Note: the PDK is modified. The flow below ran on IHP SG13G2 with a modified .lib file, in which the cells' delays, pin capacitances and power were randomly rescaled. The results are therefore not those of the original IHP SG13G2. The other PDK files (.lef, .gds, wire RC) are unchanged.

==> config.mk <==
export PLATFORM = ihp-sg13g2
export DESIGN_NAME = alu_exec_unit
export DESIGN_NICKNAME = d
export VERILOG_FILES = /design/src/rtl/alu_pkg.sv /design/src/rtl/alu_shift_iter.sv /design/src/rtl/alu_exec_unit.sv
export SDC_FILE = /design/constraint.sdc
export NUM_CORES = 1
export LEC_CHECK = 0
export ABC_AREA = 1
export BUFFER_PORTS_ARGS = -buffer_cell sg13g2_buf_2
export CORE_UTILIZATION = 40
export CTS_CLUSTER_SIZE = 4
export DETAILED_ROUTE_END_ITERATION = 10
export GPL_TIMING_DRIVEN = 0
export LIB_FILES = /design/modified/sg13g2_stdcell_typ_1p20V_25C.lib
export PLACE_DENSITY = 0.63
export SYNTH_ARGS = -nofsm -noshare
export SYNTH_HDL_FRONTEND = slang
export SYNTH_SLANG_ARGS = --single-unit
==> constraint.sdc <==
create_clock -name clk -period 1.7 [get_ports clk]
set_clock_uncertainty 0.1 [all_clocks]
set_input_delay 0.34 -clock clk [delete_from_list [all_inputs] [get_ports clk]]
set_output_delay 0.34 -clock clk [all_outputs]
set_load 0.02 [all_outputs]
==> src/rtl/alu_pkg.sv <==
// Shared ALU control codes, FSM state encoding and widths for the execution unit.
package alu_pkg;

  localparam int ALU_CTRL_W = 4;

  typedef enum logic [ALU_CTRL_W-1:0] {
    ALU_ADD  = 4'b0000,
    ALU_SUB  = 4'b0001,
    ALU_AND  = 4'b0010,
    ALU_OR   = 4'b0011,
    ALU_SLL  = 4'b0100,
    ALU_SLT  = 4'b0101,
    ALU_SRL  = 4'b0110,
    ALU_SRA  = 4'b0111,
    ALU_SLTB = 4'b1000,
    ALU_XOR  = 4'b1001
  } alu_ctrl_e;

  typedef enum logic [1:0] {
    ST_IDLE  = 2'd0,
    ST_SHIFT = 2'd1,
    ST_DONE  = 2'd2
  } alu_state_e;

  function automatic logic is_shift_op(input logic [ALU_CTRL_W-1:0] c);
    return (c == ALU_SLL) || (c == ALU_SRL) || (c == ALU_SRA);
  endfunction

endpackage

==> src/rtl/alu_shift_iter.sv <==
// One-bit-per-cycle shifter: loads operand and amount, shifts until the counter empties.
// o_done flags the cycle whose shift (o_next) is the final one.
module alu_shift_iter #(
  parameter int WIDTH = 32
) (
  input  logic                     clk,
  input  logic                     rst,
  input  logic                     i_load,
  input  logic                     i_left,
  input  logic                     i_arith,
  input  logic [WIDTH-1:0]         i_data,
  input  logic [$clog2(WIDTH)-1:0] i_amt,
  output logic [WIDTH-1:0]         o_next,
  output logic                     o_done
);

  localparam int SHW = $clog2(WIDTH);

  logic [WIDTH-1:0] r_work;
  logic [SHW-1:0]   r_cnt;
  logic             r_left;
  logic             r_arith;

  assign o_next = r_left ? {r_work[WIDTH-2:0], 1'b0}
                         : {r_arith & r_work[WIDTH-1], r_work[WIDTH-1:1]};
  assign o_done = (r_cnt == SHW'(1));

  always_ff @(posedge clk or posedge rst) begin
    if (rst) begin
      r_work  <= '0;
      r_cnt   <= '0;
      r_left  <= 1'b0;
      r_arith <= 1'b0;
    end else if (i_load) begin
      r_work  <= i_data;
      r_cnt   <= i_amt;
      r_left  <= i_left;
      r_arith <= i_arith;
    end else if (r_cnt != '0) begin
      r_work <= o_next;
      r_cnt  <= r_cnt - SHW'(1);
    end
  end

endmodule

==> src/rtl/alu_exec_unit.sv <==
// Multi-cycle ALU execution unit with valid/ready in and out and a held result.
// Define ALU_FAST_SHIFT_EN for a single-cycle barrel shifter instead of the iterative one.
module alu_exec_unit
  import alu_pkg::*;
#(
  parameter int WIDTH = 32
) (
  input  logic                  clk,
  input  logic                  rst,
  input  logic                  in_valid,
  output logic                  in_ready,
  input  logic [ALU_CTRL_W-1:0] alu_control,
  input  logic [WIDTH-1:0]      src_a,
  input  logic [WIDTH-1:0]      src_b,
  output logic                  out_valid,
  input  logic                  out_ready,
  output logic [WIDTH-1:0]      result,
  output logic                  zero,
  output logic                  illegal
);

  localparam int SHW = $clog2(WIDTH);

  alu_state_e       r_state, w_next_state;
  logic [WIDTH-1:0] r_result, w_alu;
  logic             r_illegal, w_illegal;
  logic [SHW-1:0]   w_amt;
  logic             w_accept;

  assign w_amt    = src_b[SHW-1:0];
  assign w_accept = (r_state == ST_IDLE) && in_valid;

  always_comb begin
    w_alu     = '0;
    w_illegal = 1'b0;
    case (alu_control)
      ALU_ADD:           w_alu = src_a + src_b;
      ALU_SUB:           w_alu = src_a - src_b;
      ALU_AND:           w_alu = src_a & src_b;
      ALU_OR:            w_alu = src_a | src_b;
      ALU_XOR:           w_alu = src_a ^ src_b;
      ALU_SLT, ALU_SLTB: w_alu = {{(WIDTH-1){1'b0}}, $signed(src_a) < $signed(src_b)};
`ifdef ALU_FAST_SHIFT_EN
      ALU_SLL:           w_alu = src_a << w_amt;
      ALU_SRL:           w_alu = src_a >> w_amt;
      ALU_SRA:           w_alu = $signed(src_a) >>> w_amt;
`else
      // Only the zero-amount case lands here; nonzero amounts finish in the iterator.
      ALU_SLL, ALU_SRL, ALU_SRA: w_alu = src_a;
`endif
      default:           w_illegal = 1'b1;
    endcase
  end

`ifndef ALU_FAST_SHIFT_EN
  logic             w_iter;
  logic [WIDTH-1:0] w_sh_next;
  logic             w_sh_done;

  assign w_iter = is_shift_op(alu_control) && (w_amt != '0);

  alu_shift_iter #(.WIDTH(WIDTH)) u_shift (
    .clk     (clk),
    .rst     (rst),
    .i_load  (w_accept && w_iter),
    .i_left  (alu_control == ALU_SLL),
    .i_arith (alu_control == ALU_SRA),
    .i_data  (src_a),
    .i_amt   (w_amt),
    .o_next  (w_sh_next),
    .o_done  (w_sh_done)
  );
`endif

  always_ff @(posedge clk or posedge rst) begin
    if (rst) r_state <= ST_IDLE;
    else     r_state <= w_next_state;
  end

  always_comb begin
    w_next_state = r_state;
    in_ready     = 1'b0;
    out_valid    = 1'b0;
    case (r_state)
      ST_IDLE: begin
        in_ready = 1'b1;
        if (in_valid) begin
          w_next_state = ST_DONE;
`ifndef ALU_FAST_SHIFT_EN
          if (w_iter) w_next_state = ST_SHIFT;
`endif
        end
      end
      ST_SHIFT: begin
`ifndef ALU_FAST_SHIFT_EN
        if (w_sh_done) w_next_state = ST_DONE;
`else
        w_next_state = ST_IDLE;
`endif
      end
      ST_DONE: begin
        out_valid = 1'b1;
        if (out_ready) w_next_state = ST_IDLE;
      end
      default: w_next_state = ST_IDLE;
    endcase
  end

  always_ff @(posedge clk or posedge rst) begin
    if (rst) begin
      r_result  <= '0;
      r_illegal <= 1'b0;
    end else if (w_accept) begin
      r_result  <= w_alu;
      r_illegal <= w_illegal;
    end
`ifndef ALU_FAST_SHIFT_EN
    else if ((r_state == ST_SHIFT) && w_sh_done) begin
      r_result <= w_sh_next;
    end
`endif
  end

  assign result  = r_result;
  assign zero    = (r_result == '0);
  assign illegal = r_illegal;

endmodule
==> ihp-sg13g2_excerpts/config.mk <==
# From ihp-sg13g2/config.mk (excerpt)
# The design's config.mk overrides what is set with ?=.
export DONT_USE_CELLS += \
sg13g2_lgcp_1 \
sg13g2_sighold \
sg13g2_slgcp_1 \
sg13g2_dfrbp_2
export MIN_ROUTING_LAYER    ?= Metal2
export MAX_ROUTING_LAYER    ?= Metal5
==> ihp-sg13g2_excerpts/tech.lef <==
# From ihp-sg13g2/lef/sg13g2_tech.lef (excerpt)
LAYER Metal1
  TYPE ROUTING ;
  DIRECTION HORIZONTAL ;
  PITCH 0.42 ;
  WIDTH 0.16 ;
END Metal1
LAYER Metal2
  TYPE ROUTING ;
  DIRECTION VERTICAL ;
  PITCH 0.48 ;
  WIDTH 0.20 ;
END Metal2
LAYER Metal3
  TYPE ROUTING ;
  DIRECTION HORIZONTAL ;
  PITCH 0.42 ;
  WIDTH 0.20 ;
END Metal3
LAYER Metal4
  TYPE ROUTING ;
  DIRECTION VERTICAL ;
  PITCH 0.48 ;
  WIDTH 0.20 ;
END Metal4
LAYER Metal5
  TYPE ROUTING ;
  DIRECTION HORIZONTAL ;
  PITCH 0.42 ;
  WIDTH 0.20 ;
END Metal5
# From ihp-sg13g2/lef/sg13g2_stdcell.lef (excerpt)
SITE CoreSite
  CLASS CORE ;
  SIZE 0.48 BY 3.78 ;
END CoreSite
==> ihp-sg13g2_excerpts/setRC.tcl <==
# From ihp-sg13g2/setRC.tcl (excerpt)
# Resistance in kohm and capacitance in pF, per um of wire. Final timing uses extracted values instead.
set_layer_rc -layer Metal2 -resistance 2.53519E-03 -capacitance 1.69121E-04
set_layer_rc -layer Metal3 -resistance 1.54329E-03 -capacitance 1.82832E-04
set_layer_rc -layer Metal4 -resistance 6.31424E-04 -capacitance 1.66454E-04
set_layer_rc -layer Metal5 -resistance 6.84051E-04 -capacitance 8.57431E-05
set_wire_rc -signal -resistance 2.07259E-03 -capacitance 1.73072E-04
set_wire_rc -clock -resistance 2.48603E-03 -capacitance 1.44812E-04
==> ihp-sg13g2_excerpts/modified/cells.lib <==
/* Modified .lib (not the original IHP SG13G2 values) */
/* An excerpt, not the whole library; the values are the modified ones that the flow read. It holds,
   for a selection of cell families, the type with the most total area after synthesis of run 1.
   Some cells of the worst setup path after layout of run 1 are included. Delay tables are given for
   some arcs of that path, cut to the rows and columns near its slews and loads. Where several
   tables fit an arc's edges, the slowest sets its delay; tables that set no delay on this path are
   left out. The other tables are samples, cut to their first index points. Everything else is left
   out. */
/* /design/modified/sg13g2_stdcell_typ_1p20V_25C.lib (modified) */
library (sg13g2_stdcell_typ_1p20V_25C) {
  delay_model : table_lookup;
  capacitive_load_unit (1,pf);
  leakage_power_unit : "1pW";
  time_unit : "1ns";
  voltage_unit : "1V";
  nom_voltage : 1.2;
  power_lut_template (POWER_7x7ds1) {
    variable_1 : input_transition_time;
    variable_2 : total_output_net_capacitance;
  }
  lu_table_template (TIMING_DELAY_7x7ds1) {
    variable_1 : input_net_transition;
    variable_2 : total_output_net_capacitance;
  }
  power_lut_template (passive_POWER_7x1ds1) {
    variable_1 : input_transition_time;
  }
  cell (sg13g2_a21oi_1) {
    area : 9.072;
    cell_leakage_power : 154.544;
    pin (Y) {
      direction : "output";
      function : "!((A1*A2)+B1)";
      max_capacitance : 0.3;
      internal_power () {
        related_pin : "B1";
        rise_power (POWER_7x7ds1) {
          index_1 ("0.0186, 0.0966");
          index_2 ("0.001, 0.0234, 0.039");
          values ( \
            "0.00149925, 0.00179838, 0.00177079", \
            "0.00145951, 0.00163201, 0.00166412" \
          );
        }
      }
    }
    pin (A1) {
      direction : "input";
      capacitance : 0.00400851;
      rise_capacitance : 0.00397127;
      fall_capacitance : 0.00404575;
    }
    pin (A2) {
      direction : "input";
      capacitance : 0.00405582;
      rise_capacitance : 0.00411744;
      fall_capacitance : 0.0039942;
    }
    pin (B1) {
      direction : "input";
      capacitance : 0.00382813;
      rise_capacitance : 0.0039219;
      fall_capacitance : 0.00373436;
    }
  }
  cell (sg13g2_a21oi_2) {
    area : 14.5152;
    pin (Y) {
      direction : "output";
      function : "!((A1*A2)+B1)";
      max_capacitance : 0.6;
      timing () {
        related_pin : "A1";
        timing_sense : negative_unate;
        timing_type : combinational;
        cell_fall (TIMING_DELAY_7x7ds1) {
          index_1 ("0.0186, 0.0966, 0.174");
          index_2 ("0.001, 0.0468");
          values ( \
            "0.0187691, 0.0694871", \
            "0.0331364, 0.0913432", \
            "0.041946, 0.110494" \
          );
        }
      }
    }
    pin (A1) {
      direction : "input";
      capacitance : 0.00773134;
      rise_capacitance : 0.00765829;
      fall_capacitance : 0.00780439;
    }
    pin (A2) {
      direction : "input";
      capacitance : 0.00808677;
      rise_capacitance : 0.00820791;
      fall_capacitance : 0.00796564;
    }
    pin (B1) {
      direction : "input";
      capacitance : 0.00750135;
      rise_capacitance : 0.00768959;
      fall_capacitance : 0.00731308;
    }
  }
  cell (sg13g2_and3_1) {
    area : 12.7008;
    cell_leakage_power : 167.195;
    pin (X) {
      direction : "output";
      function : "(A*B*C)";
      max_capacitance : 0.3;
      timing () {
        related_pin : "A";
        timing_sense : positive_unate;
        timing_type : combinational;
        cell_rise (TIMING_DELAY_7x7ds1) {
          index_1 ("0.0186, 0.0966, 0.174");
          index_2 ("0.001, 0.0234");
          values ( \
            "0.0827084, 0.152267", \
            "0.111964, 0.181993", \
            "0.133261, 0.204702" \
          );
        }
      }
    }
    pin (A) {
      direction : "input";
      capacitance : 0.00319501;
      rise_capacitance : 0.00318604;
      fall_capacitance : 0.00320397;
    }
    pin (B) {
      direction : "input";
      capacitance : 0.00316816;
      rise_capacitance : 0.00322123;
      fall_capacitance : 0.00311509;
    }
    pin (C) {
      direction : "input";
      capacitance : 0.00317832;
      rise_capacitance : 0.00324653;
      fall_capacitance : 0.00311012;
    }
  }
  cell (sg13g2_buf_1) {
    area : 7.2576;
    cell_leakage_power : 152.237;
    pin (X) {
      direction : "output";
      function : "A";
      max_capacitance : 0.3;
      timing () {
        related_pin : "A";
        timing_sense : positive_unate;
        timing_type : combinational;
        cell_fall (TIMING_DELAY_7x7ds1) {
          index_1 ("0.0186, 0.0966");
          index_2 ("0.001, 0.0234");
          values ( \
            "0.031619, 0.0647346", \
            "0.0512888, 0.0852816" \
          );
        }
      }
    }
    pin (A) {
      direction : "input";
      capacitance : 0.00310084;
      rise_capacitance : 0.00314104;
      fall_capacitance : 0.00306065;
    }
  }
  cell (sg13g2_dfrbpq_1) {
    area : 48.9888;
    cell_leakage_power : 694.302;
    pin (Q) {
      direction : "output";
      function : "IQ";
      max_capacitance : 0.3;
      timing () {
        related_pin : "CLK";
        timing_sense : non_unate;
        timing_type : rising_edge;
        cell_rise (TIMING_DELAY_7x7ds1) {
          index_1 ("0.0186, 0.0966, 0.174");
          index_2 ("0.001, 0.0234, 0.039");
          values ( \
            "0.0844085, 0.11964, 0.143031", \
            "0.104697, 0.140239, 0.163692", \
            "0.118558, 0.154035, 0.177482" \
          );
        }
      }
    }
    pin (CLK) {
      direction : "input";
      capacitance : 0.00312974;
      rise_capacitance : 0.00335537;
      fall_capacitance : 0.0028665;
      internal_power () {
        rise_power (passive_POWER_7x1ds1) {
          index_1 ("0.0186, 0.0966, 0.174");
          values ( \
            "0.0117096, 0.0113001, 0.0113281" \
          );
        }
      }
    }
    pin (D) {
      direction : "input";
      capacitance : 0.00160417;
      rise_capacitance : 0.00159277;
      fall_capacitance : 0.00161558;
    }
    pin (RESET_B) {
      direction : "input";
      capacitance : 0.00574793;
      rise_capacitance : 0.00575915;
      fall_capacitance : 0.00573857;
    }
    ff (IQ,IQN) {
      clear : "RESET_B'";
      clocked_on : "CLK";
      next_state : "D";
    }
  }
  cell (sg13g2_inv_1) {
    area : 5.4432;
    cell_leakage_power : 104.585;
    pin (Y) {
      direction : "output";
      function : "!(A)";
      max_capacitance : 0.3;
    }
    pin (A) {
      direction : "input";
      capacitance : 0.00372769;
      rise_capacitance : 0.00379496;
      fall_capacitance : 0.00366042;
    }
  }
  cell (sg13g2_inv_8) {
    area : 18.144;
    pin (Y) {
      direction : "output";
      function : "!(A)";
      max_capacitance : 2.4;
      timing () {
        related_pin : "A";
        timing_sense : negative_unate;
        timing_type : combinational;
        cell_rise (TIMING_DELAY_7x7ds1) {
          index_1 ("0.0186, 0.0966");
          index_2 ("0.001, 0.1872, 0.312");
          values ( \
            "0.0130654, 0.0677023, 0.102464", \
            "0.0240397, 0.101612, 0.13778" \
          );
        }
      }
    }
    pin (A) {
      direction : "input";
      capacitance : 0.0291859;
      rise_capacitance : 0.0297077;
      fall_capacitance : 0.0286641;
    }
  }
  cell (sg13g2_mux2_1) {
    area : 18.144;
    cell_leakage_power : 504.995;
    pin (X) {
      direction : "output";
      function : "(!S*A0)+(S*A1)";
      max_capacitance : 0.3;
      timing () {
        related_pin : "A0";
        timing_sense : positive_unate;
        timing_type : combinational;
        cell_rise (TIMING_DELAY_7x7ds1) {
          index_1 ("0.0186, 0.0966, 0.174");
          index_2 ("0.001, 0.0234, 0.039");
          values ( \
            "0.06221, 0.117818, 0.152772", \
            "0.0901744, 0.146045, 0.181074", \
            "0.109204, 0.165778, 0.20092" \
          );
        }
      }
    }
    pin (A0) {
      direction : "input";
      capacitance : 0.00325324;
      rise_capacitance : 0.00330292;
      fall_capacitance : 0.00320355;
    }
    pin (A1) {
      direction : "input";
      capacitance : 0.00337499;
      rise_capacitance : 0.00342447;
      fall_capacitance : 0.00332551;
    }
    pin (S) {
      direction : "input";
      capacitance : 0.00590886;
      rise_capacitance : 0.00596301;
      fall_capacitance : 0.00585472;
    }
  }
  cell (sg13g2_nand2_1) {
    area : 7.2576;
    cell_leakage_power : 126.743;
    pin (Y) {
      direction : "output";
      function : "!(A*B)";
      max_capacitance : 0.3;
      internal_power () {
        related_pin : "B";
        rise_power (POWER_7x7ds1) {
          index_1 ("0.0186, 0.0966, 0.174");
          index_2 ("0.001, 0.0234");
          values ( \
            "0.00143861, 0.00154742", \
            "0.00132611, 0.00144703", \
            "0.0014119, 0.00140155" \
          );
        }
      }
    }
    pin (A) {
      direction : "input";
      capacitance : 0.00259734;
      rise_capacitance : 0.00263488;
      fall_capacitance : 0.0025598;
    }
    pin (B) {
      direction : "input";
      capacitance : 0.00268031;
      rise_capacitance : 0.00278643;
      fall_capacitance : 0.00257418;
    }
  }
  cell (sg13g2_nand2_2) {
    area : 10.8864;
    pin (Y) {
      direction : "output";
      function : "!(A*B)";
      max_capacitance : 0.6;
      timing () {
        related_pin : "A";
        timing_sense : negative_unate;
        timing_type : combinational;
        cell_rise (TIMING_DELAY_7x7ds1) {
          index_1 ("0.0186, 0.0966");
          index_2 ("0.001, 0.0468");
          values ( \
            "0.0130847, 0.0554836", \
            "0.024942, 0.0827853" \
          );
        }
      }
    }
    pin (A) {
      direction : "input";
      capacitance : 0.00503246;
      rise_capacitance : 0.0051158;
      fall_capacitance : 0.00494913;
    }
    pin (B) {
      direction : "input";
      capacitance : 0.00514182;
      rise_capacitance : 0.00535708;
      fall_capacitance : 0.00492655;
    }
  }
  cell (sg13g2_nand3_1) {
    area : 9.072;
    pin (Y) {
      direction : "output";
      function : "!(A*B*C)";
      max_capacitance : 0.3;
      timing () {
        related_pin : "A";
        timing_sense : negative_unate;
        timing_type : combinational;
        cell_rise (TIMING_DELAY_7x7ds1) {
          index_1 ("0.0186, 0.0966, 0.174, 0.3294");
          index_2 ("0.001, 0.0234");
          values ( \
            "0.0163959, 0.0572078", \
            "0.0315483, 0.0847155", \
            "0.0390672, 0.106575", \
            "0.0489398, 0.140636" \
          );
        }
      }
    }
    pin (A) {
      direction : "input";
      capacitance : 0.00259179;
      rise_capacitance : 0.00262417;
      fall_capacitance : 0.00255942;
    }
    pin (B) {
      direction : "input";
      capacitance : 0.00270854;
      rise_capacitance : 0.00280342;
      fall_capacitance : 0.00261366;
    }
    pin (C) {
      direction : "input";
      capacitance : 0.00268125;
      rise_capacitance : 0.00279023;
      fall_capacitance : 0.00257228;
    }
  }
  cell (sg13g2_nand4_1) {
    area : 10.8864;
    pin (Y) {
      direction : "output";
      function : "!(A*B*C*D)";
      max_capacitance : 0.3;
      timing () {
        related_pin : "A";
        timing_sense : negative_unate;
        timing_type : combinational;
        cell_fall (TIMING_DELAY_7x7ds1) {
          index_1 ("0.0186, 0.0966");
          index_2 ("0.001, 0.0234");
          values ( \
            "0.036571, 0.151174", \
            "0.0533016, 0.172481" \
          );
        }
      }
    }
    pin (A) {
      direction : "input";
      capacitance : 0.00258393;
      rise_capacitance : 0.00261222;
      fall_capacitance : 0.00255562;
    }
    pin (B) {
      direction : "input";
      capacitance : 0.00270931;
      rise_capacitance : 0.00279628;
      fall_capacitance : 0.00262232;
    }
    pin (C) {
      direction : "input";
      capacitance : 0.00272616;
      rise_capacitance : 0.00282458;
      fall_capacitance : 0.00262775;
    }
    pin (D) {
      direction : "input";
      capacitance : 0.00269941;
      rise_capacitance : 0.00280914;
      fall_capacitance : 0.00258968;
    }
  }
  cell (sg13g2_nor2_1) {
    area : 7.2576;
    cell_leakage_power : 117.751;
    pin (Y) {
      direction : "output";
      function : "!(A+B)";
      max_capacitance : 0.3;
      timing () {
        related_pin : "A";
        timing_sense : negative_unate;
        timing_type : combinational;
        cell_rise (TIMING_DELAY_7x7ds1) {
          index_1 ("0.0186, 0.0966");
          index_2 ("0.001, 0.0234, 0.039");
          values ( \
            "0.0318804, 0.131417, 0.199649", \
            "0.0498641, 0.15507, 0.223532" \
          );
        }
      }
    }
    pin (A) {
      direction : "input";
      capacitance : 0.00307109;
      rise_capacitance : 0.0030423;
      fall_capacitance : 0.00309987;
    }
    pin (B) {
      direction : "input";
      capacitance : 0.00294825;
      rise_capacitance : 0.0030227;
      fall_capacitance : 0.00287379;
    }
  }
  cell (sg13g2_o21ai_1) {
    area : 9.072;
    cell_leakage_power : 164.632;
    pin (Y) {
      direction : "output";
      function : "!((A1+A2)*B1)";
      max_capacitance : 0.3;
      timing () {
        related_pin : "B1";
        timing_sense : negative_unate;
        timing_type : combinational;
        when : "(!A1 * A2)";
        cell_fall (TIMING_DELAY_7x7ds1) {
          index_1 ("0.0186, 0.0966");
          index_2 ("0.001, 0.0234");
          values ( \
            "0.0250367, 0.102845", \
            "0.0420813, 0.135222" \
          );
        }
      }
    }
    pin (A1) {
      direction : "input";
      capacitance : 0.00468645;
      rise_capacitance : 0.00481521;
      fall_capacitance : 0.0045577;
    }
    pin (A2) {
      direction : "input";
      capacitance : 0.00464343;
      rise_capacitance : 0.00490328;
      fall_capacitance : 0.00438359;
    }
    pin (B1) {
      direction : "input";
      capacitance : 0.00446139;
      rise_capacitance : 0.00458647;
      fall_capacitance : 0.0043363;
    }
  }
  cell (sg13g2_xnor2_1) {
    area : 14.5152;
    cell_leakage_power : 225.93;
    pin (Y) {
      direction : "output";
      function : "!(A^B)";
      max_capacitance : 0.3;
      timing () {
        related_pin : "A";
        timing_sense : non_unate;
        timing_type : combinational;
        cell_rise (TIMING_DELAY_7x7ds1) {
          index_1 ("0.0186, 0.0966");
          index_2 ("0.001, 0.0234");
          values ( \
            "0.0505884, 0.173366", \
            "0.0762022, 0.203282" \
          );
        }
      }
    }
    pin (A) {
      direction : "input";
      capacitance : 0.00573423;
      rise_capacitance : 0.00576808;
      fall_capacitance : 0.00570037;
    }
    pin (B) {
      direction : "input";
      capacitance : 0.00519008;
      rise_capacitance : 0.0052118;
      fall_capacitance : 0.00516835;
    }
  }
}
# results with the modified .lib
Cells and area after synthesis of run 1, for the excerpt's cell types.
Instances and area: dfrbpq_1 (count 74, total area 3625.2 um^2); nand2_1 (count 221, total area 1603.9 um^2); nand3_1 (count 131, total area 1188.4 um^2); a21oi_1 (count 106, total area 961.6 um^2); o21ai_1 (count 92, total area 834.6 um^2); nor2_1 (count 112, total area 812.9 um^2); inv_1 (count 148, total area 805.6 um^2); nand2_2 (count 69, total area 751.2 um^2); buf_1 (count 39, total area 283.0 um^2); nand4_1 (count 16, total area 174.2 um^2); xnor2_1 (count 7, total area 101.6 um^2); a21oi_2 (count 4, total area 58.1 um^2); mux2_1 (count 2, total area 36.3 um^2); and3_1 (count 1, total area 12.7 um^2); other types (15) (count 204, total area 2425.4 um^2); total (count 1226, total area 13674.7 um^2).

Slew, load and delay along the final worst setup path of run 1. Extracted parasitics: loads include the wires, and delays are computed at the effective capacitance, not at the whole load.

Path kind: input port to flip-flop. Input arrival: 0.3400 ns.

Arcs: buf_16 (arc A->X, transitions fall->fall, wire delay to the input 0.0005 ns, input slew 0.0010 ns, load capacitance 0.0651 pF, arc delay 0.0394 ns); inv_8 (arc A->Y, transitions fall->rise, wire delay to the input 0.0007 ns, input slew 0.0160 ns, load capacitance 0.0201 pF, arc delay 0.0182 ns); nand2_2 (arc A->Y, transitions rise->fall, wire delay to the input 0.0001 ns, input slew 0.0137 ns, load capacitance 0.0188 pF, arc delay 0.0414 ns); nand2_2 (arc A->Y, transitions fall->rise, wire delay to the input 0.0005 ns, input slew 0.0412 ns, load capacitance 0.0187 pF, arc delay 0.0345 ns); a21oi_2 (arc A1->Y, transitions rise->fall, wire delay to the input 0.0003 ns, input slew 0.0334 ns, load capacitance 0.0181 pF, arc delay 0.0408 ns); a21oi_2 (arc A1->Y, transitions fall->rise, wire delay to the input 0.0004 ns, input slew 0.0366 ns, load capacitance 0.0130 pF, arc delay 0.0438 ns); o21ai_1 (arc A2->Y, transitions rise->fall, wire delay to the input 0.0001 ns, input slew 0.0414 ns, load capacitance 0.0097 pF, arc delay 0.0688 ns); nand2_1 (arc A->Y, transitions fall->rise, wire delay to the input 0.0001 ns, input slew 0.0619 ns, load capacitance 0.0072 pF, arc delay 0.0355 ns); nand3_1 (arc A->Y, transitions rise->fall, wire delay to the input 0.0000 ns, input slew 0.0292 ns, load capacitance 0.0085 pF, arc delay 0.0597 ns); nand2_2 (arc A->Y, transitions fall->rise, wire delay to the input 0.0001 ns, input slew 0.0584 ns, load capacitance 0.0198 pF, arc delay 0.0396 ns); nand3_1 (arc A->Y, transitions rise->fall, wire delay to the input 0.0005 ns, input slew 0.0386 ns, load capacitance 0.0066 pF, arc delay 0.0546 ns); nand2_2 (arc A->Y, transitions fall->rise, wire delay to the input 0.0000 ns, input slew 0.0548 ns, load capacitance 0.0115 pF, arc delay 0.0300 ns); [... 13 more ...]; buf_1 (arc A->X, transitions fall->fall, wire delay to the input 0.0001 ns, input slew 0.0192 ns, load capacitance 0.0083 pF, arc delay 0.0424 ns); buf_1 (arc A->X, transitions fall->fall, wire delay to the input 0.0002 ns, input slew 0.0207 ns, load capacitance 0.0070 pF, arc delay 0.0410 ns); buf_2 (arc A->X, transitions fall->fall, wire delay to the input 0.0001 ns, input slew 0.0185 ns, load capacitance 0.0075 pF, arc delay 0.0418 ns); buf_2 (arc A->X, transitions fall->fall, wire delay to the input 0.0001 ns, input slew 0.0147 ns, load capacitance 0.0059 pF, arc delay 0.0395 ns); buf_1 (arc A->X, transitions fall->fall, wire delay to the input 0.0000 ns, input slew 0.0134 ns, load capacitance 0.0054 pF, arc delay 0.0368 ns); buf_1 (arc A->X, transitions fall->fall, wire delay to the input 0.0001 ns, input slew 0.0156 ns, load capacitance 0.0057 pF, arc delay 0.0377 ns); buf_2 (arc A->X, transitions fall->fall, wire delay to the input 0.0001 ns, input slew 0.0161 ns, load capacitance 0.0087 pF, arc delay 0.0421 ns); buf_1 (arc A->X, transitions fall->fall, wire delay to the input 0.0001 ns, input slew 0.0156 ns, load capacitance 0.0053 pF, arc delay 0.0372 ns); nand3_1 (arc A->Y, transitions fall->rise, wire delay to the input 0.0001 ns, input slew 0.0155 ns, load capacitance 0.0041 pF, arc delay 0.0213 ns); nand4_1 (arc A->Y, transitions rise->fall, wire delay to the input 0.0000 ns, input slew 0.0370 ns, load capacitance 0.0135 pF, arc delay 0.1049 ns); nand3_1 (arc A->Y, transitions fall->rise, wire delay to the input 0.0003 ns, input slew 0.1133 ns, load capacitance 0.0096 pF, arc delay 0.0547 ns); o21ai_1 (arc B1->Y, transitions rise->fall, wire delay to the input 0.0001 ns, input slew 0.0427 ns, load capacitance 0.0020 pF, arc delay 0.0340 ns).

Arrival time: 1.8822 ns. Required time: 1.7331 ns. Slack: -0.1491 ns.

# results with the modified .lib
==> metrics.md, run 1 <==
| Metric | Value |
|---|---|
| I/O pin total | `108` |
| Slew @ Worst Pin | `0.433 ns` |
| Cell count after placement | `1394` |
| Tapcells | `0` |
| Commonest cells in the netlist | `nand2_1 (221), inv_1 (148), nand3_1 (131)` |
| Final #Nets | `1696` |
| Final setup fails | `12` |
| Worst setup path start | `src_b[1]` |
| Tot GR Track Use | `12.5%` |
| Die H | `220 um` |
| Post-DP HPWL | `33.7 mm` |
| Post-synthesis xor/xnor area fraction | `0.743%` |
| Maximum number of pins on one net before global-route repair | `17` |
| Power per cell area | `561 nW/um^2` |
| Uppermost routed layer | `Metal5` |
| Post-synth top area share | `26.5%` |
| Multi-input gate area | `8670 sq um` |
| Worst Setup End Kind | `register` |
| Worst hold path type | `register to register` |
| CTS Sinks | `74` |
| Antenna-violating nets left | `0` |
| Slew headroom | `82.7%` |
| Crit Path Class | `input port to register` |
| Multiplexer share of the synthesized area | `0.265%` |
| Hold Vio Cnt, Final | `0` |
| Total Wirelength | `46.1 mm` |
| Wire length of the first global-routing pass | `68.3 mm` |
| Initial Utilization | `40.9%` |
| I/O Buffers | `107` |
| Area grow syn2layout | `29.4%` |
| Lkg Pwr | `1930 nW` |
| Tcrit/Tclk final | `109%` |
| Seq cells post-synth | `74` |
| Cell Area, Synth | `13700 sq um` |
| Fillers | `2050` |
| Max-fanout violation count | `1` |
| Most frequent cell after synthesis | `nand2_1` |
| Area contributors post-synth | `dfrbpq_1 (27%), nand2_1 (12%), nand3_1 (8.7%)` |
| Slowest CP cell | `nand4_1` |
| Via Count | `10.2k` |
| Register Area | `3630 sq um` |
| Iter 0 DRT Violations | `779` |
| Length of routed Metal4 wiring | `5.28 mm` |
| Status | `finished with violations` |
| Arr. time, crit path | `1.88 ns` |
| Final worst slack | `-0.149 ns` |
| Placeable Area | `33400 sq um` |
| Fmax | `541 MHz` |
| Critical R2R Launch | `u_shift.r_cnt[4]` |
| Number of library cell types mapped by synthesis | `29` |
| Seq/Total Area, Yosys | `26.5%` |
| Metal2 Routed Length | `20.2 mm` |
| Antenna diode count | `0` |
| Routed len/inst | `28.3 um` |
| CTS Buffer Depth | `2` |
| Max-cap viol count | `0` |
| Initial antenna violation count | `0` |
| CTS tree | `done` |
| RSZ-0062 raised after global routing | `yes` |
| Synth Area per Inst | `11.2 sq um` |
| Metal3 WL | `20.5 mm` |
| DRC | `0` |
| Hold path start | `result[25]` |
| Max Slew Vio Count | `0` |
| H-tree Lvls | `4` |
| Vias in the first global route | `9883` |
| Fraction of layout cells with a size suffix above 1 | `16.5%` |
| Cell accounting for the most synthesized area | `dfrbpq_1` |
| TritonCTS buffer count | `17` |
| Post-synthesis simple-gate area fraction | `42.3%` |
| Ys flop type | `dfrbpq_1` |
| Total power draw | `9.92 mW` |
| Worst-path clk slew | `0.02 ns` |
| Max incr delay on CP | `0.10 ns` |
| VDD IR-drop max | `23.4 mV` |
| Crit path max fanout | `6` |
| Crit path launch type | `input port` |
| Pre-antenna DRT Iters | `5` |
| Via-to-Cell Ratio | `6.27` |
| Min Tclk post-route | `1.85 ns` |
| Row count | `48` |
| CP required | `1.73 ns` |
| Syn_nets | `1298` |
| Die ar. | `48400 sq um` |
| YS warnings | `1` |
| Non-filler cells, final | `1628` |
| Chip width | `220 um` |
| Routability cong. | `0.497` |
| Most common cell type on the critical path | `buf_1` |
| Setup TNS | `-1.24 ns` |
| Syn Inst Count | `1226` |
| Largest family of logic cells by synthesized area | `simple AND/OR/NAND/NOR gates` |
| Post-synthesis compound-gate area fraction | `19.2%` |
| Cell chosen for the clock root | `buf_8` |
| Gr ovfl total | `0` |
| Worst-Skew Late Latency | `0.20 ns` |
| Violated checks | `max-fanout violations, negative setup slack` |
## area by class of cell
type,count,area share [%]
flip-flops and latches,74,20.5
plain buffers,54,3.44
repair buffers,379,17.4
inverters,158,5.17
clock buffers,23,4.48
multi-input cells,940,49.0
## timing repair
item / 4_1_cts / 5_1_grt
hold buffers: 0 / 0
pin swaps: 17 / 34
resized for setup: 30 / 24
setup buffers: 202 / 48
endpoints found under the setup margin: 12 / 18
## path summary, 6_finish.rpt
path | end | slack (ns) | cells after the start
min | result[25] | 0.06 | 2
min in group asynchronous | u_shift.r_cnt[4] | 0.39 | 4
max in group asynchronous | u_shift.r_work[6] | 0.88 | 5
max | result[12] | -0.15 | 37
max reg2reg | u_shift.r_work[3] | 0.27 | 13
min reg2reg | result[25] | 0.06 | 2
## sequential cells by signal (all words and copies together) (netlist names)
register,flops
result,32
u_shift.r_work,32
u_shift.r_cnt,5
r_state,2
illegal,1
u_shift.r_arith,1
u_shift.r_left,1
## stage by stage
stage                     utilization, %  setup slack, ns  area [sq um]  hold slack [ns]
after floorplan                        -          0.00217         13700           0.0548
after global placement              43.8           -0.367         14600           0.0601
after detailed placement            45.1           -0.367         15100           0.0609
after CTS                           52.5          -0.0266         17500           0.0632
after global routing                52.9           -0.237         17700           0.0693
final                               52.9           -0.149         17700           0.0615
## kinds of logic after synthesis
logic type             count (synthesis)
buffers and inverters                212
multiplexers                           2
XOR/XNOR                               7
flip-flops                            74
AO/OA/AOI/OAI                        260
AND/OR/NAND/NOR                      671
## routing by layer
layer / GRT usage, % / up-vias
Metal5: 0 / -
Metal4: 2.25 / 13
Metal3: 20.1 / 630
Metal2: 28.5 / 4624
Metal1: - / 4933
## critical path: cells and delay by family
| kind | cells | cell delay [ns] |
|---|---|---|
| AND/OR/NAND/NOR | 14 | 0.59 |
| AO/OA/AOI/OAI | 5 | 0.23 |
| buffers and inverters | 18 | 0.70 |
## layout by cell type (no fill, tap or decap), drive strengths merged
cell / instances
a21o: 20
a21oi: 110
a221oi: 27
a22oi: 11
and3: 1
buf: 456
dfrbpq: 74
inv: 158
mux2: 2
nand2: 290
nand2b: 27
nand3: 131
nand3b: 28
nand4: 16
nor2: 116
nor2b: 36
nor3: 13
nor4: 13
o21ai: 92
xnor2: 7
## power by group
part	switching (mW)	internal, mW	total, mW
sequential	0.353	3.58	3.93
combinational	2.46	1.33	3.78
clock	0.712	1.50	2.21
total	3.52	6.40	9.92
No activity file was read; power rests on OpenSTA's default activity.
==> run 2: changes to the inputs <==
Settings changed: SETUP_SLACK_MARGIN set to 0.3.
# results with the modified .lib
==> run 2 against run 1 <==
  * The flow still finishes with violations (max-fanout violations, negative setup slack)
  * Utilization grew 0.16 points
  * Clock power is essentially flat
  * Combinational power grew 1%
  * Worst hold slack gained 0.0039 ns
  * Critical path depth grew 1
  * Register-to-register slack gained 0.14 ns
  * Sequential share of layout area shrank 0.061 points
  * First-iteration DRC count grew 8.3%
  * Sequential power is essentially flat
  * Die area is the same
  * Global-route usage shrank 0.21 points
  * Critical endpoint is now result[4]
  * Highest routed layer unchanged
==> metrics.md, run 2 (synthesized netlist as in run 1, its figures left out) <==
| Metric | Value |
|---|---|
| Slew headroom | `85.9%` |
| Fraction of layout cells with a size suffix above 1 | `20.5%` |
| Initial Utilization | `40.9%` |
| Min Tclk post-route | `2.05 ns` |
| CTS Buffer Depth | `2` |
| Final setup fails | `21` |
| Fmax | `487 MHz` |
| Non-filler cells, final | `1617` |
| Tapcells | `0` |
| Most common cell type on the critical path | `buf_2` |
| RSZ-0062 raised after global routing | `yes` |
| Antenna-violating nets left | `0` |
| Hold path start | `u_shift.r_arith` |
| Gr ovfl total | `0` |
| R2R Setup Slk | `0.41 ns` |
| I/O pin total | `108` |
| Total Wirelength | `45.8 mm` |
| Max Slew Vio Count | `0` |
| Crit path max fanout | `4` |
| Final #Nets | `1685` |
| I/O Buffers | `107` |
| Most frequent cells in the layout | `buf_1 (249), nand2_1 (202), buf_2 (157)` |
| Worst hold path type | `register to register` |
| Worst hold stages | `1` |
| Most common cell after layout, fill and taps aside | `buf_1` |
| Die ar. | `48400 sq um` |
| Pre-antenna DRT Iters | `4` |
| Reg2reg path depth | `13` |
| Worst-Skew Late Latency | `0.19 ns` |
| Antenna diode count | `0` |
| Row count | `48` |
| Setup TNS | `-3.49 ns` |
| Max-fanout violation count | `1` |
| Max-cap viol count | `0` |
| Slowest CP cell | `a21o_1` |
| Power per cell area | `562 nW/um^2` |
| CP required | `1.72 ns` |
| Hold-fix buffers, CTS | `0` |
| Post-DP HPWL | `33.9 mm` |
| Die H | `220 um` |
| Tot GR Track Use | `12.2%` |
| Via Count | `10.1k` |
| Placeable Area | `33400 sq um` |
| CTS Sinks | `74` |
| Status | `finished with violations` |
| Crit path launch type | `input port` |
| Routability cong. | `0.502` |
| Via-to-Cell Ratio | `6.23` |
| CTS tree | `done` |
| RR Endpoint | `u_shift.r_work[10]` |
| Crit Path Class | `input port to register` |
| Hold Vio Cnt, Final | `0` |
| Max incr delay on CP | `0.10 ns` |
| Area grow syn2layout | `29.8%` |
| Slew @ Worst Pin | `0.353 ns` |
| Top cell family by delay on the critical path | `buffers and inverters` |
| Chip width | `220 um` |
| Final worst slack | `-0.352 ns` |
| Cell count after placement | `1394` |
| VDD IR-drop max | `20.1 mV` |
| DRC | `0` |
| Routed len/inst | `28.3 um` |
| CP bufs+invs | `28` |
| Hold Path End | `u_shift.r_arith` |
| Worst-path clk slew | `0.02 ns` |
| Iter 0 DRT Violations | `844` |
| Critical R2R Launch | `r_state[0]` |
| TritonCTS buffer count | `17` |
| Violated checks | `max-fanout violations, negative setup slack` |
| Wire length of the first global-routing pass | `66.4 mm` |
| Vias in the first global route | `9585` |
| Maximum number of pins on one net before global-route repair | `17` |
| Arr. time, crit path | `2.07 ns` |
| Initial antenna violation count | `0` |
| H-tree Lvls | `4` |
| Tcrit/Tclk final | `121%` |
| Cell chosen for the clock root | `buf_8` |
| Lkg Pwr | `1910 nW` |
| Worst Setup End Kind | `register` |
run 2: worst register-to-register path: cells and delay by family (launching register included):
family	cells	stage delay (ns)
buffers and inverters	7	0.55
flip-flops	1	0.11
AND/OR/NAND/NOR	6	0.47
run 2: timing repair:
action,CTS,global route
pin swaps,27,30
setup buffers,173,27
resized for setup,36,64
endpoints found under the setup margin,35,39
run 2: worst max path at each step:
stage | startpoint | end | slack [ns] | cells after the start
after CTS | src_a[1] | result[4] | -0.04 | 38
final | src_a[0] | result[4] | -0.35 | 38
after global placement | src_a[1] | result[28] | -0.32 | 36
after floorplan | src_a[0] | result[31] | 0.007 | 44
after detailed placement | src_a[1] | result[0] | -0.36 | 45
after global routing | src_a[0] | result[4] | -0.42 | 38
run 2: routing by layer:
metal / wire (um) / global-route usage (%)
Metal4: 4720 / 1.89
Metal2: 20600 / 28.4
Metal3: 20400 / 19.7
Metal5: 31 / 0
run 2: final cells by class:
class,count,area (sq um)
inverter,158,929
sequential,74,3630
fill,2091,15700
buffer,54,610
multi-input combinational,940,8710
timing repair buffer,368,3090
clock buffer,23,793
run 2: stage by stage:
step | utilization [%] | total power [mW] | hold WS [ns] | setup WS [ns] | cell area, sq um
6_report | 53.1 | 9.98 | 0.0654 | -0.352 | 17800
2_1_floorplan | - | 6.03 | 0.0548 | 0.00710 | 13700
3_5_place_dp | 45.3 | 7.40 | 0.0615 | -0.356 | 15200
5_1_grt | 53.1 | 10.5 | 0.0696 | -0.421 | 17800
3_3_place_gp | 44.0 | 7.21 | 0.0604 | -0.322 | 14700
4_1_cts | 52.0 | 9.84 | 0.0641 | -0.0407 | 17400
run 2: power breakdown:
| part | switching (mW) | total (mW) | internal [mW] |
|---|---|---|---|
| registers | 0.357 | 3.94 | 3.58 |
| logic | 2.46 | 3.83 | 1.37 |
| clock network | 0.718 | 2.21 | 1.49 |
==> run 3: changes to the inputs <==
Settings changed: HOLD_SLACK_MARGIN set to 0.06, PLACE_DENSITY 0.63 to 0.71.
# results with the modified .lib
==> run 3 against run 2 <==
  * The run still ends with max-fanout violations, negative setup slack unresolved
  * Combinational power increased by 5%
  * Cell area increased by 5.4%
  * Clock power about the same
  * Global-route usage up 0.55 points
  * Critical endpoint is now result[11]
  * Non-clock buffer count up 114
==> metrics.md, run 3 (synthesized netlist as in run 1, its figures left out) <==
| Metric | Value |
|---|---|
| Setup TNS | `-7.28 ns` |
| Crit Path Class | `input port to register` |
| VDD IR-drop max | `10.1 mV` |
| Non-filler cells, final | `1731` |
| Initial Utilization | `40.9%` |
| CTS tree | `done` |
| Metal2 Routed Length | `20.8 mm` |
| Vias in the first global route | `10.4k` |
| Final worst slack | `-0.362 ns` |
| Slew headroom | `82.9%` |
| CP required | `1.73 ns` |
| Max-cap viol count | `0` |
| Gate power share | `39.6%` |
| H-tree Lvls | `4` |
| Min Tclk post-route | `2.06 ns` |
| Hold-fix buffers, CTS | `0` |
| Violated checks | `max-fanout violations, negative setup slack` |
| Power per cell area | `543 nW/um^2` |
| CTS Buffer Depth | `2` |
| Worst-path clk slew | `0.02 ns` |
| Max Slew Vio Count | `0` |
| Via-to-Cell Ratio | `6.48` |
| Most common cell type on the critical path | `buf_2` |
| Total Wirelength | `49.3 mm` |
| Row count | `48` |
| Initial antenna violation count | `0` |
| I/O Buffers | `107` |
| Wire length of the first global-routing pass | `70.5 mm` |
| Chip width | `220 um` |
| Multi-input gate area | `8740 sq um` |
| Worst hold path type | `register to register` |
| Antenna-violating nets left | `0` |
| Worst hold stages | `1` |
| Tot GR Track Use | `12.8%` |
| Length of routed Metal4 wiring | `7.45 mm` |
| Final setup fails | `27` |
| Area grow syn2layout | `36.8%` |
| Worst Setup End Kind | `register` |
| Hold Path End | `illegal` |
| TritonCTS buffer count | `17` |
| R2R Setup Slk | `0.41 ns` |
| Max-fanout violation count | `1` |
| Hold Vio Cnt, Final | `0` |
| Clock share of power | `21.6%` |
| Placed cell areas | `15200 sq um` |
| P_int | `6.53 mW` |
| Finished Core Util | `56.0%` |
| Post-DP HPWL | `33.4 mm` |
| Via Count | `11.2k` |
| Iter 0 DRT Violations | `1243` |
| CTS Sinks | `74` |
| Arr. time, crit path | `2.09 ns` |
| DP Worst Slack | `-0.338 ns` |
| Worst-Skew Late Latency | `0.19 ns` |
| Fmax | `485 MHz` |
| Total power draw | `10.2 mW` |
| Lkg Pwr | `1860 nW` |
| Maximum number of pins on one net before global-route repair | `17` |
| DRC | `0` |
| Most common cell after layout, fill and taps aside | `buf_1` |
| Slowest CP cell | `nor2_1` |
| Fraction of layout cells with a size suffix above 1 | `22.9%` |
| Die H | `220 um` |
| Metal3 WL | `20.5 mm` |
| Routability cong. | `0.488` |
| Cell chosen for the clock root | `buf_8` |
| Max incr delay on CP | `0.09 ns` |
| I/O pin total | `108` |
| Die ar. | `48400 sq um` |
| Hold path start | `illegal` |
| P_sw | `3.64 mW` |
| Design Area, Final | `18700 sq um` |
| Fillers | `1869` |
| Final #Nets | `1799` |
| Pre-antenna DRT Iters | `5` |
| Reg2reg path depth | `13` |
| Critical R2R Launch | `r_state[0]` |
| Crit path launch type | `input port` |
| RR Endpoint | `u_shift.r_work[8]` |
| Tcrit/Tclk final | `121%` |
| Worst hold slack | `0.0641 ns` |
| Antenna diode count | `0` |
| Routed len/inst | `28.5 um` |
| Slew @ Worst Pin | `0.429 ns` |
| Register Area | `3630 sq um` |
| RSZ-0062 raised after global routing | `yes` |
| Gr ovfl total | `0` |
| Status | `finished with violations` |
| Switch share | `35.8%` |
| Cell count after placement | `1394` |
| Most frequent cells in the layout | `buf_1 (306), buf_2 (214), nand2_1 (198)` |
| Sequential Power Share | `38.8%` |
| Crit path max fanout | `5` |
| Placeable Area | `33400 sq um` |
| Tapcells | `0` |
## run 3: critical path: cells and delay by family
kind,cells,cell delay [ns]
buffers and inverters,25,1.06
AOI/OAI and AO/OA,1,0.03
and+or+nand+nor,15,0.62
## run 3: worst max-delay path by stage
stage | startpoint | end | slack (ns) | depth (start not counted)
6_report | src_a[3] | result[11] | -0.36 | 41
3_3_place_gp | src_a[1] | result[28] | -0.31 | 36
2_1_floorplan | src_a[0] | result[31] | 0.007 | 44
4_1_cts | src_a[0] | result[4] | -0.06 | 39
3_5_place_dp | src_a[1] | result[0] | -0.34 | 45
5_1_grt | src_a[1] | result[4] | -0.41 | 34
## run 3: layer usage
layer	vias to the layer above	global-route usage, %	share of wire (%)
Metal1	5149	-	-
Metal2	5078	30.3	42
Metal3	905	19.5	42
Metal4	83	2.74	15
Metal5	-	0	1.1
## run 3: timing repair
item                                    CTS  global route
pin swaps                                41            36
setup buffers                           282            32
endpoints found under the hold margin     0             0
gates resized for setup                  39           126
endpoints found under the setup margin   31            40
## run 3: layout make-up
class	count	share of cell area, %
timing repair buffer	482	21.5
inverter	158	4.94
clock buffer	23	4.24
multi-input combinational	940	46.7
sequential	74	19.4
buffer	54	3.26
## run 3: power by group through the flow
stage	logic (mW)	clock network, mW	registers, mW
floorplan	2.01	0	4.02
detailed placement	3.46	0	3.94
global route	4.36	2.28	4.00
global placement	3.24	0	3.93
CTS	3.76	2.22	3.94
finish	4.03	2.20	3.94
